## src/rtl/bcd_countdown_timer_if.sv

```systemverilog
// bcd_countdown_timer_if: control and status bundle for the BCD countdown timer
interface bcd_countdown_timer_if #(parameter int GROUPS = 2);
   logic                tick;
   logic                load;
   logic [8*GROUPS-1:0] load_value;
   logic                start;
   logic                pause_toggle;
   logic                dir;
   logic [8*GROUPS-1:0] digits;
   logic                running;
   logic                finished;
   logic                expired;
   modport master (
      output tick, load, load_value, start, pause_toggle, dir,
      input  digits, running, finished, expired
   );
   modport slave (
      input  tick, load, load_value, start, pause_toggle, dir,
      output digits, running, finished, expired
   );
endinterface

```

## src/rtl/bcd_countdown_timer.sv

```systemverilog
// bcd_countdown_timer: multi-group BCD up/down timer with pause, clamp-on-load and optional auto reload
module bcd_countdown_timer #(
   parameter int GROUPS      = 2,
   parameter bit AUTO_RELOAD = 1'b0
) (
   input logic                  clk,
   input logic                  reset,
   bcd_countdown_timer_if.slave bus
);
   localparam int W = 8 * GROUPS;
   typedef enum logic [1:0] {IDLE, RUN, PAUSED, DONE} state_t;
   state_t         state;
   logic [W-1:0]   r;
   logic [W-1:0]   dig;
   logic [W-1:0]   step;
   logic [W-1:0]   term;
   logic           dir_q;
   logic           running;
   logic           finished;
   logic           expired;
   logic           reload;
   function automatic logic [3:0] tens_max(input int g);
      return (g == GROUPS - 1) ? 4'd9 : 4'd5;
   endfunction
   function automatic logic [W-1:0] clamp(input logic [W-1:0] v);
      logic [3:0] u, t;
      clamp = v;
      for (int g = 0; g < GROUPS; g++) begin
         u = v[8*g +: 4];
         t = v[8*g+4 +: 4];
         clamp[8*g +: 4]   = (u > 4'd9) ? 4'd9 : u;
         clamp[8*g+4 +: 4] = (t > tens_max(g)) ? tens_max(g) : t;
      end
   endfunction
   function automatic logic [W-1:0] dec(input logic [W-1:0] v);
      logic [3:0] u, t;
      logic       b;
      dec = v;
      b   = 1'b1;
      for (int g = 0; g < GROUPS; g++) begin
         u = v[8*g +: 4];
         t = v[8*g+4 +: 4];
         if (b) begin
            if (u != 4'd0) begin
               u = u - 4'd1;
               b = 1'b0;
            end else begin
               u = 4'd9;
               if (t != 4'd0) begin
                  t = t - 4'd1;
                  b = 1'b0;
               end else
                  t = tens_max(g);
            end
         end
         dec[8*g +: 4]   = u;
         dec[8*g+4 +: 4] = t;
      end
   endfunction
   function automatic logic [W-1:0] inc(input logic [W-1:0] v);
      logic [3:0] u, t;
      logic       c;
      inc = v;
      c   = 1'b1;
      for (int g = 0; g < GROUPS; g++) begin
         u = v[8*g +: 4];
         t = v[8*g+4 +: 4];
         if (c) begin
            if (u != 4'd9) begin
               u = u + 4'd1;
               c = 1'b0;
            end else begin
               u = 4'd0;
               if (t != tens_max(g)) begin
                  t = t + 4'd1;
                  c = 1'b0;
               end else
                  t = 4'd0;
            end
         end
         inc[8*g +: 4]   = u;
         inc[8*g+4 +: 4] = t;
      end
   endfunction
   // next count value and the value that ends the current run
   always_comb begin
      step = dir_q ? inc(dig) : dec(dig);
      term = dir_q ? r : '0;
   end
   // control FSM; event priority is load, start, pause_toggle, tick
   always_ff @(posedge clk or posedge reset)
      if (reset) begin
         state    <= IDLE;
         r        <= '0;
         dig      <= '0;
         dir_q    <= 1'b0;
         running  <= 1'b0;
         finished <= 1'b0;
         expired  <= 1'b0;
         reload   <= 1'b0;
      end else begin
         finished <= 1'b0;
         if (bus.load) begin
            r       <= clamp(bus.load_value);
            dig     <= clamp(bus.load_value);
            state   <= IDLE;
            running <= 1'b0;
            expired <= 1'b0;
            reload  <= 1'b0;
         end else if (bus.start) begin
            if (state != RUN) begin
               dir_q    <= bus.dir;
               reload   <= 1'b0;
               dig      <= bus.dir ? '0 : r;
               state    <= (r == '0) ? DONE : RUN;
               running  <= r != '0;
               finished <= r == '0;
               expired  <= r == '0;
            end
         end else if (bus.pause_toggle) begin
            if (state == RUN) begin
               state   <= PAUSED;
               running <= 1'b0;
            end else if (state == PAUSED) begin
               state   <= RUN;
               running <= 1'b1;
            end
         end else if (bus.tick && state == RUN) begin
            if (reload) begin
               dig    <= dir_q ? '0 : r;
               reload <= 1'b0;
            end else begin
               dig <= step;
               if (step == term) begin
                  finished <= 1'b1;
                  if (AUTO_RELOAD)
                     reload <= 1'b1;
                  else begin
                     state   <= DONE;
                     running <= 1'b0;
                     expired <= 1'b1;
                  end
               end
            end
         end
      end
   assign bus.digits   = dig;
   assign bus.running  = running;
   assign bus.finished = finished;
   assign bus.expired  = expired;
endmodule
```

## src/flat_wrapper.sv

```systemverilog
// flat-port wrapper written by rule: the top's interface ports become plain ports
module bcd_countdown_timer_flat 
#(
   parameter int GROUPS      = 2,
   parameter bit AUTO_RELOAD = 1'b0
)
  (clk, reset, bus_tick, bus_load, bus_load_value, bus_start, bus_pause_toggle, bus_dir, bus_digits, bus_running, bus_finished, bus_expired);
  bcd_countdown_timer_if #(.GROUPS(GROUPS)) bus_i ();
  input logic clk;
  input logic reset;
  input wire logic [$bits(bus_i.tick)-1:0] bus_tick;
  input wire logic [$bits(bus_i.load)-1:0] bus_load;
  input wire logic [$bits(bus_i.load_value)-1:0] bus_load_value;
  input wire logic [$bits(bus_i.start)-1:0] bus_start;
  input wire logic [$bits(bus_i.pause_toggle)-1:0] bus_pause_toggle;
  input wire logic [$bits(bus_i.dir)-1:0] bus_dir;
  output wire logic [$bits(bus_i.digits)-1:0] bus_digits;
  output wire logic [$bits(bus_i.running)-1:0] bus_running;
  output wire logic [$bits(bus_i.finished)-1:0] bus_finished;
  output wire logic [$bits(bus_i.expired)-1:0] bus_expired;
  assign bus_i.tick = bus_tick;
  assign bus_i.load = bus_load;
  assign bus_i.load_value = bus_load_value;
  assign bus_i.start = bus_start;
  assign bus_i.pause_toggle = bus_pause_toggle;
  assign bus_i.dir = bus_dir;
  assign bus_digits = bus_i.digits;
  assign bus_running = bus_i.running;
  assign bus_finished = bus_i.finished;
  assign bus_expired = bus_i.expired;
  bcd_countdown_timer #(.GROUPS(GROUPS), .AUTO_RELOAD(AUTO_RELOAD)) u_core (.clk(clk), .reset(reset), .bus(bus_i));
endmodule
```

## config.mk

```make
export PLATFORM = asap7
export DESIGN_NAME = bcd_countdown_timer_flat
export DESIGN_NICKNAME = d
export VERILOG_FILES = /design/src/rtl/bcd_countdown_timer_if.sv /design/src/rtl/bcd_countdown_timer.sv /design/src/flat_wrapper.sv
export SDC_FILE = /design/constraint.sdc
export NUM_CORES = 1
export LEC_CHECK = 0
export BUFFER_PORTS_ARGS = -buffer_cell BUFx2_ASAP7_75t_R
export CAP_MARGIN = 20
export CORE_AREA = 1 1 13.9 14.1
export CORNER = WC
export DETAILED_ROUTE_END_ITERATION = 10
export DIE_AREA = 0 0 14.9 15.1
export PLACE_DENSITY = 0.56
export SLEW_MARGIN = 20
export SYNTH_ARGS = -nofsm -noshare
export SYNTH_HDL_FRONTEND = slang
export SYNTH_SLANG_ARGS = --single-unit
```

## constraint.sdc

```tcl
# times in ps, capacitances in fF
create_clock -name clk -period 560 [get_ports clk]
set_input_delay 56 -clock clk [delete_from_list [all_inputs] [get_ports clk]]
set_output_delay 56 -clock clk [all_outputs]
set_load 10 [all_outputs]
```

==> out/results.ini, run 1 <==
[yosys]
synth_area_sq_um=56.6
synth-seq-cells=37
ys.flop_type=DFFASRHQNx1
synth_cell_types=50
synth_area_leaders=DFFASRHQNx1 (25%), OAI21x1 (5.2%), OA21x2 (4.7%), AOI21x1 (4.5%), OA211x2 (3.7%)
yosysTopAreaCellShare=0.248
seq_area_frac_synth=0.248
syn_area_per_cell_sq_um=0.128
synthArstFlopShare=1.00
syn_inst=443
yosysWarnings=1
yosysTopAreaCell=DFFASRHQNx1

[final_layout]
nNetsFinal=620
diodes=0
area.growth.synth_to_final_pct=22.4
final_util=0.416
final_cell_mix=BUFx2 (125), DFFASRHQNx1 (37), TIEHIx1 (37), INVx1 (34), OA21x2 (26)
drive_above_1_share=0.475
design_area_sq_um=69.3
stdcell_count=694
final_common_cell=BUFx2

[die]
fp.coreArea_sq_um=167
die-area_sq_um=225
die_h_microns=15.1
start_util=0.340
chipWidth_microns=14.9
rows=48
num_io_pins=42

[timing]
slew-limit-headroom=0.530
skew_ps=6.07
layout_min_cycle_time_ps=631
final.setup.worst_slack_ps=-70.9
tightest_slew_ps=150
fin_tns_setup_ps=-324
holdWs_ps=3.52
max_freq_ghz=1.58
rsz0062_at_grt=yes
drv_slew=0
hold_viol_final=0
fin_crit_sh=1.13
setup_viol=5

[run]
cap_violations=0

[global_routing]
grt.total_usage=0.0851
grt_pass1_wl_microns=2450
grt_max_degree=20
grt_pass1_vias=4645
grt-ovfl-total=0

[clock_network]
clockBufferDepth=2
cts-root-buf=BUFx4
clkTransAtPathRegs_ps=39
cts_buffers=5
clock_latency_ps=87
htreeDepth=2
cts_tree=done
numClockSinks=37

[run_status]
status=finished with violations
violations=setup timing

[routing]
drt_first_pass_iters=4
vias_per_cell=7.24
final_antenna_net_count=0
num_vias=5022
dr_wl_m4_microns=133
wl_per_cell_microns=2.25
finalWirelength_microns=1560
drcViolationCount=0
dr_wl_m3_microns=784
wl_m2_microns=603
drtIter0Drc=78

[placed_design]
pre_cts_slack_ps=-72.6
dpl.hpwl_microns=1220
gp_congestion=0.585
numPlacedInstances=671
io_buffer_count=41
place_area_sq_um=67.2

[setup_path]
cp_max_fo=5
worstSetupStartpointType=flip-flop
critPathArrivalTime_ps=692
crit_path_end_kind=flip-flop
slowest_delay_ps=107
crit_required_ps=621
path_class=reg2reg
cp_cell_sequence=BUFx3 -> AND4x2 -> BUFx2 -> NAND3x1 -> OA31x2 -> XNOR2x2 -> OA22x2 -> AND4x1 -> AND5x2 -> AO21x2 -> AO31x2
cp_slowest_cell=DFFASRHQNx1

[pwr]
p_per_area_nw_per_um2=4420
p_total_mw=0.306
p_leak_nw=716
vdd_drop_max_uv=1100

[worst_hold_path]
hold_path.class=in2reg

-- worst paths after layout --
check	start	to	depth (start not counted)	slack [ps]
worst max register to register	u_core.bus.digits[3]$_DFFE_PP0P_	u_core.state[1]$_DFFE_PP0P_	11	-71
worst min-delay path	bus_load	u_core.r[2]$_DFFE_PP0P_	2	4
worst min register to register	u_core.bus.running$_DFFE_PP0P_	u_core.bus.running$_DFFE_PP0P_	1	86
min in group asynchronous	reset	u_core.bus.finished$_DFF_PP0_	3	9
max in group asynchronous	reset	u_core.bus.digits[2]$_DFFE_PP0P_	4	454
worst max-delay path	u_core.bus.digits[3]$_DFFE_PP0P_	u_core.state[1]$_DFFE_PP0P_	11	-71
-- metal layers --
layer	track usage	share of wire	vias up
M6	0	0	0
M7	0	0	-
M2	0.194	0.39	2764
M3	0.175	0.50	323
M4	0.0210	0.085	46
M5	0.0213	0.026	0
M1	-	-	1889
-- sequential cells by signal, summed over array words and instances, names as in the netlist --
register	count
u_core.bus.finished	1
u_core.state	2
u_core.bus.digits	16
u_core.r	15
u_core.bus.running	1
u_core.dir_q	1
u_core.bus.expired	1
-- worst max-delay path: cells and delay by family, from the launching register on --
kind,cells,cell delay (ps)
XOR/XNOR,1,49
AO/OA/AOI/OAI,4,159
AND/OR/NAND/NOR,4,206
buffers and inverters,2,81
flip-flops,1,107
-- cell families after synthesis --
family / count (synthesis) / share of synthesized area
compound gates: 152 / 0.323
xor+xnor: 12 / 0.0340
buf+inv: 82 / 0.118
flops: 37 / 0.248
other cells: 1 / 0.000773
simple gates: 159 / 0.277
-- Yosys cell counts, drive strengths merged (3+ instances only) --
master,n
OAI22,4
OR5,3
OA22,3
DFFASRHQN,37
AO32,5
AND2,21
OA21,26
AO21,23
AND3,19
NOR2,15
OR2,12
AND4,23
OR3,17
NAND3,4
OAI21,25
OR4,13
INV,46
AND5,9
AO221,6
AO31,3
AOI21,22
BUF,36
OA211,18
NAND2,21
XNOR2,10
AOI211,4
AOI22,5
AO22,3
-- power by group --
group	switching (mW)	internal [mW]
Combinational	0.108	0.0903
Sequential	0.00912	0.0579
Clock	0.0248	0.0149
-- repair_timing --
| action | 4_1_cts | 5_1_grt |
|---|---|---|
| pin swaps | 2 | 4 |
| setup buffers | 5 | 3 |
| hold endpoints to repair | 13 | 2 |
| endpoints found under the setup margin | 5 | 6 |
| resized for setup | 4 | 1 |
| hold buffers | 4 | 3 |
-- area by class of cell --
type / count / area, sq um
clock buffer: 5 / 0.510
fill: 869 / 97.3
tap: 96 / 2.80
timing repair buffer: 147 / 11.8
inverter: 46 / 2.36
clock inverter: 3 / 0.262
multi-input combinational: 323 / 35.9
tie: 37 / 1.62
sequential: 37 / 14.0
No activity file was read; power rests on OpenSTA's default activity.
==> run 2: changes to the inputs <==
--- a/config.mk
+++ b/config.mk
@@ -7,9 +7,11 @@
 export LEC_CHECK = 0
+export ABC_AREA = 1
 export BUFFER_PORTS_ARGS = -buffer_cell BUFx2_ASAP7_75t_R
 export CAP_MARGIN = 20
-export CORE_AREA = 1 1 13.9 14.1
+export CORE_AREA = 1 1 14.7 14.9
 export CORNER = WC
 export DETAILED_ROUTE_END_ITERATION = 10
-export DIE_AREA = 0 0 14.9 15.1
+export DIE_AREA = 0 0 15.7 15.9
 export PLACE_DENSITY = 0.56
+export SKIP_LAST_GASP = 1
 export SLEW_MARGIN = 20
==> constraint.sdc (replaced) <==
# times in ps, capacitances in fF
create_clock -name clk -period 560 [get_ports clk]
set_input_delay 0 -clock clk [delete_from_list [all_inputs] [get_ports clk]]
set_output_delay 0 -clock clk [all_outputs]
set_load 10 [all_outputs]
==> out/results.ini, run 2 <==
[clock_network]
clkTransAtPathRegs_ps=38
cts_buffers=5
htreeDepth=2
cts-root-buf=BUFx4
clockBufferDepth=2
cts_tree=done
numClockSinks=37
clock_latency_ps=86

[yosys]
yosysWarnings=1
synth_comb_area_leader=simple AND/OR/NAND/NOR gates
ys.flop_type=DFFASRHQNx1
yosysTopAreaCellShare=0.219
yosys-top-cells-count=INVx1 (89), NAND2x1 (82), NOR2x1 (56)
yosysTopAreaCell=DFFASRHQNx1
synth-simple-area-share=0.400
synth_xor_area_frac=0.0200
syn_inst=564
synthAdderAreaFrac=0
synth_compound_area_frac=0.252
synthArstFlopShare=1.00
synth_area_leaders=DFFASRHQNx1 (22%), NAND2x1 (11%), OAI21x1 (8.2%), NOR2x1 (7.6%), INVx1 (6.1%)
synth_area_sq_um=64.1
synth_cell_types=38
synth.most_common_cell=INVx1
seq_area_frac_synth=0.219
syn_area_per_cell_sq_um=0.114
synth-seq-cells=37

[timing]
layout_min_cycle_time_ps=580
hold_viol_final=0
slew-limit-headroom=0.361
holdWs_ps=6.05
fin_tns_setup_ps=-74.7
tightest_slew_ps=205
final.setup.worst_slack_ps=-20.2
max_freq_ghz=1.72
rsz0062_at_grt=yes
drv_slew=0
skew_ps=6.38
setup_viol=5
fin_crit_sh=1.04

[worst_hold_path]
hold_path.class=in2reg
min_path_cells=4
hold_end=u_core.bus.digits[7]$_DFFE_PP0P_
timing.hold.worst.start=bus_pause_toggle

[placed_design]
place_area_sq_um=76.5
dpl.hpwl_microns=1260
gp_congestion=0.576
io_buffer_count=41

[global_routing]
grt_max_degree=18
grt-ovfl-total=0
grt_pass1_wl_microns=2520
grt.total_usage=0.0784
grt_pass1_vias=5260

[setup_path]
crit_path_end_kind=flip-flop
r2r_start=u_core.bus.digits[0]$_DFFE_PP0P_
r2r_slack_ps=-20
critPathArrivalTime_ps=637
path_class=reg2reg
crit_required_ps=617
worstSetupStartpointType=flip-flop
cp_max_fo=7
reg2regPathDepth=14
r2r_end=u_core.bus.running$_DFFE_PP0P_

[pwr]
p_per_area_nw_per_um2=4500
vdd_drop_max_uv=1060
p_leak_nw=834
p_total_mw=0.374

[final_layout]
final_util=0.441
final_common_cell=BUFx2
largest_reg_flops=16
nNetsFinal=807
design_area_sq_um=83.0
diodes=0
final_cell_mix=BUFx2 (184), INVx1 (80), NAND2x1 (78), NOR2x1 (53), OAI21x1 (45)
drive_above_1_share=0.405
area.growth.synth_to_final_pct=29.6

[die]
die_h_microns=15.9
fp.coreArea_sq_um=188
num_io_pins=42
rows=51
die-area_sq_um=250
chipWidth_microns=15.7
start_util=0.341

[run]
cap_violations=0

[run_status]
violations=setup timing
status=finished with violations

[routing]
final_antenna_net_count=0
vias_per_cell=6.10
num_vias=5413
wl_per_cell_microns=1.74
drcViolationCount=0
drtIter0Drc=55
drt_first_pass_iters=4
finalWirelength_microns=1550

-- run 2: cell types whose count changed in the layout (fill, tap and decap cells not counted), sizes merged, moves of 15 or more --
cell and change:
NOR2 +46, NAND3 +20, INV +48, OAI21 +20, AND4 -18, NAND2 +71, OA21 -15, BUF +59
-- run 2: kinds of logic after synthesis --
kind of cell    after synthesis
flops                        37
compound gates              140
buf+inv                     123
other cells                   1
xor+xnor                      8
simple gates                255
-- run 2: area by class of cell --
| cell class | count | area (sq um) |
|---|---|---|
| inverters | 95 | 4.43 |
| repair buffers | 205 | 15.5 |
| flip-flops and latches | 37 | 14.0 |
| fillers | 1011 | 105 |
| clock inverters | 2 | 0.160 |
| multi-input cells | 403 | 43.6 |
| clock buffers | 6 | 0.685 |
| tie cells | 37 | 1.62 |
| well taps | 102 | 2.97 |
-- run 2: power breakdown --
part / switching (mW) / internal, mW
logic: 0.154 / 0.107
registers: 0.0104 / 0.0590
clock network: 0.0239 / 0.0186
total: 0.188 / 0.184
-- run 2: worst max-delay path, stage by stage, from the launching register on --
cell	delay, ps
DFFASRHQNx1	121
BUFx3	47
NAND2x2	23
NOR2x2	30
BUFx6f	34
NAND2x2	33
BUFx2	41
AOI21x1	14
OAI21x1	29
AOI21x1	30
AOI21x1	29
NAND3x1	27
OAI21x1	43
NAND3x1	30
NAND2x2	19
-- run 2: metrics by stage --
step / setup slack [ps] / cells
after floorplan: -7.89 / 600
after global placement: -17.5 / 807
after detailed placement: -32.7 / 809
after CTS: -20.5 / 886
after global routing: -42.9 / 887
final: -20.2 / 887
-- run 2: metal layers --
layer | share of wire | routed length [microns] | GRT usage
M4 | 0.060 | 92 | 0.0160
M5 | 0.015 | 23 | 0.0123
M3 | 0.49 | 756 | 0.160
M6 | 0 | 0 | 0
M2 | 0.44 | 673 | 0.190
M7 | 0 | 0 | 0
-- run 2: repair_timing --
action / in CTS / in global routing
pin swaps: 12 / 2
hold endpoints to repair: 46 / 0
hold buffers: 62 / 0
gates resized for setup: 10 / 2
setup buffers: 7 / 1
setup endpoints to repair: 5 / 5
-- run 2: worst max-delay path by stage --
stage | start | to
after floorplan | u_core.bus.digits[1]$_DFFE_PP0P_ | u_core.bus.running$_DFFE_PP0P_
after CTS | u_core.bus.digits[0]$_DFFE_PP0P_ | u_core.bus.running$_DFFE_PP0P_
final | u_core.bus.digits[0]$_DFFE_PP0P_ | u_core.bus.running$_DFFE_PP0P_
after global placement | u_core.bus.digits[4]$_DFFE_PP0P_ | u_core.state[1]$_DFFE_PP0P_
after detailed placement | u_core.bus.digits[4]$_DFFE_PP0P_ | u_core.state[1]$_DFFE_PP0P_
after global routing | u_core.bus.digits[0]$_DFFE_PP0P_ | u_core.state[1]$_DFFE_PP0P_
==> run 3: changes to the inputs <==
Settings changed: PLACE_DENSITY 0.56 to 0.54.
Clock period 560 ps to 700 ps, I/O delays scaled along.
==> out/results.ini, run 3 (same netlist as run 2, synthesis figures left out) <==
[setup_path]
r2r_start=u_core.bus.digits[0]$_DFFE_PP0P_
crit_path_end_kind=flip-flop
worstSetupStartpointType=flip-flop
crit_required_ps=758
reg2regPathDepth=14
cp_cell_sequence=NOR2x2 -> NAND2x2 -> NOR2x2 -> INVx3 -> OAI21x1 -> NOR2x2 -> NOR2x2 -> NAND2x2 -> NOR2x1 -> OAI21x1 -> NOR3x1 -> AOI21x1 -> OAI21x1 -> NAND2x2
r2r_end=u_core.state[1]$_DFFE_PP0P_
r2r_slack_ps=53
critPathArrivalTime_ps=706
crit_end=u_core.state[1]$_DFFE_PP0P_
critical_path.most_common_cell=NOR2x2
slowest_delay_ps=149
crit_start=u_core.bus.digits[0]$_DFFE_PP0P_
cp_slowest_cell=DFFASRHQNx1
path_class=reg2reg
cp_max_fo=8

[run_status]
status=finished, final reports clean

[placed_design]
gp_congestion=0.587
io_buffer_count=41
numPlacedInstances=728
dpl.hpwl_microns=1190

[final_layout]
largest_reg_flops=16
area.growth.synth_to_final_pct=17.4
multi_input_area_sq_um=43.0
diodes=0
nNetsFinal=715
seq_area_sq_um=14.0
fillerInstances=969
drive_above_1_share=0.302
final_common_cell=BUFx2
final_cell_mix=BUFx2 (112), INVx1 (88), NAND2x1 (82), NOR2x1 (56), OAI21x1 (45)
stdcell_count=795

[routing]
drcViolationCount=0
final_antenna_net_count=0
num_vias=5151
drt_first_pass_iters=3
wl_per_cell_microns=1.89
finalWirelength_microns=1500
vias_per_cell=6.48
drtIter0Drc=129

[die]
rows=51
chipWidth_microns=15.7
fp.coreArea_sq_um=188
die-area_sq_um=250
start_util=0.341
die_h_microns=15.9
num_io_pins=42

[clock_network]
post_cts_resized=0
cts_buffers=5
clockBufferDepth=2
clkTransAtPathRegs_ps=38
cts-root-buf=BUFx4
numClockSinks=37
cts_tree=done
htreeDepth=2
clock_latency_ps=86

[pwr]
vdd_drop_max_uv=843
p_per_area_nw_per_um2=3580
p_leak_nw=696

[timing]
rsz0062_at_grt=no
drv_slew=0
fin_crit_sh=0.925
max_freq_ghz=1.54
fin_tns_setup_ps=0
tightest_slew_ps=208
setup_viol=0
slew-limit-headroom=0.351
hold_viol_final=0
layout_min_cycle_time_ps=647
skew_ps=6.13

[worst_hold_path]
hold_path.class=in2reg

[run]
cap_violations=0

[global_routing]
grt_pass1_wl_microns=2390
grt_pass1_vias=4743
grt-ovfl-total=0
grt.total_usage=0.0752
grt_max_degree=28

==> run 3: changes by cell type in the layout (fill, tap and decap cells not counted), sizes merged <==
cell  previous run  this run
BUF            211       119
==> run 3: layout make-up <==
cell class                      instances  share of cell area
Timing Repair Buffer                  113               0.113
Multi-Input combinational cell        403               0.572
Inverter                               95              0.0568
Tap cell                              102              0.0396
Clock inverter                          2             0.00233
Tie cell                               37              0.0215
Sequential cell                        37               0.187
Clock buffer                            6             0.00776
==> run 3: metal layers <==
metal	GRT usage	up-vias	routed length, microns
M7	0	-	0
M6	0	0	0
M5	0.0145	0	27
M4	0.0176	23	116
M3	0.147	260	720
M2	0.185	2827	637
M1	-	2041	-
==> run 3: how the worst min path moves through the flow <==
stage / startpoint / end / slack (ps) / cells after the start
2_1_floorplan: bus_load_value[8] / u_core.r[8]$_DFFE_PP0P_ / 9 / 2
3_3_place_gp: bus_load_value[8] / u_core.r[8]$_DFFE_PP0P_ / 40 / 3
3_5_place_dp: reset / u_core.r[1]$_DFFE_PP0P_ / 23 / 2
4_1_cts: reset / u_core.r[0]$_DFFE_PP0P_ / 1 / 5
5_1_grt: bus_pause_toggle / u_core.bus.digits[7]$_DFFE_PP0P_ / 6 / 4
6_report: bus_pause_toggle / u_core.bus.digits[7]$_DFFE_PP0P_ / 7 / 4
==> run 3: report_power, final <==
| group | switching, mW | leakage, nW | total (mW) | internal, mW |
|---|---|---|---|---|
| Sequential | 0.0128 | 85.5 | 0.0601 | 0.0472 |
| Combinational | 0.111 | 598 | 0.177 | 0.0655 |
| Clock | 0.0195 | 12.0 | 0.0319 | 0.0124 |
| Total | 0.144 | 696 | 0.269 | 0.125 |
==> run 3: per-stage QoR <==
stage	instance area (sq um)	util	power (mW)	setup slack [ps]	hold WS, ps
6_report	75.2	0.400	0.269	52.7	6.63
3_3_place_gp	69.7	0.370	0.232	69.8	40.5
4_1_cts	75.1	0.399	0.270	51.1	0.956
5_1_grt	75.2	0.400	0.280	23.9	5.63
2_1_floorplan	65.6	-	0.216	89.7	9.09
3_5_place_dp	70.1	0.373	0.234	56.4	23.5
==> run 3: critical path: cells and delay by family, from the launching register on <==
family | cells | cell delay, ps
and+or+nand+nor | 9 | 316
DFF | 1 | 149
AOI/OAI and AO/OA | 4 | 130
buffers and inverters | 1 | 21
==> run 3: timing repair <==
| action | in CTS | in global routing |
|---|---|---|
| hold buffers | 58 | 1 |
| setup buffers | 0 | 0 |
| endpoints found under the hold margin | 59 | 4 |
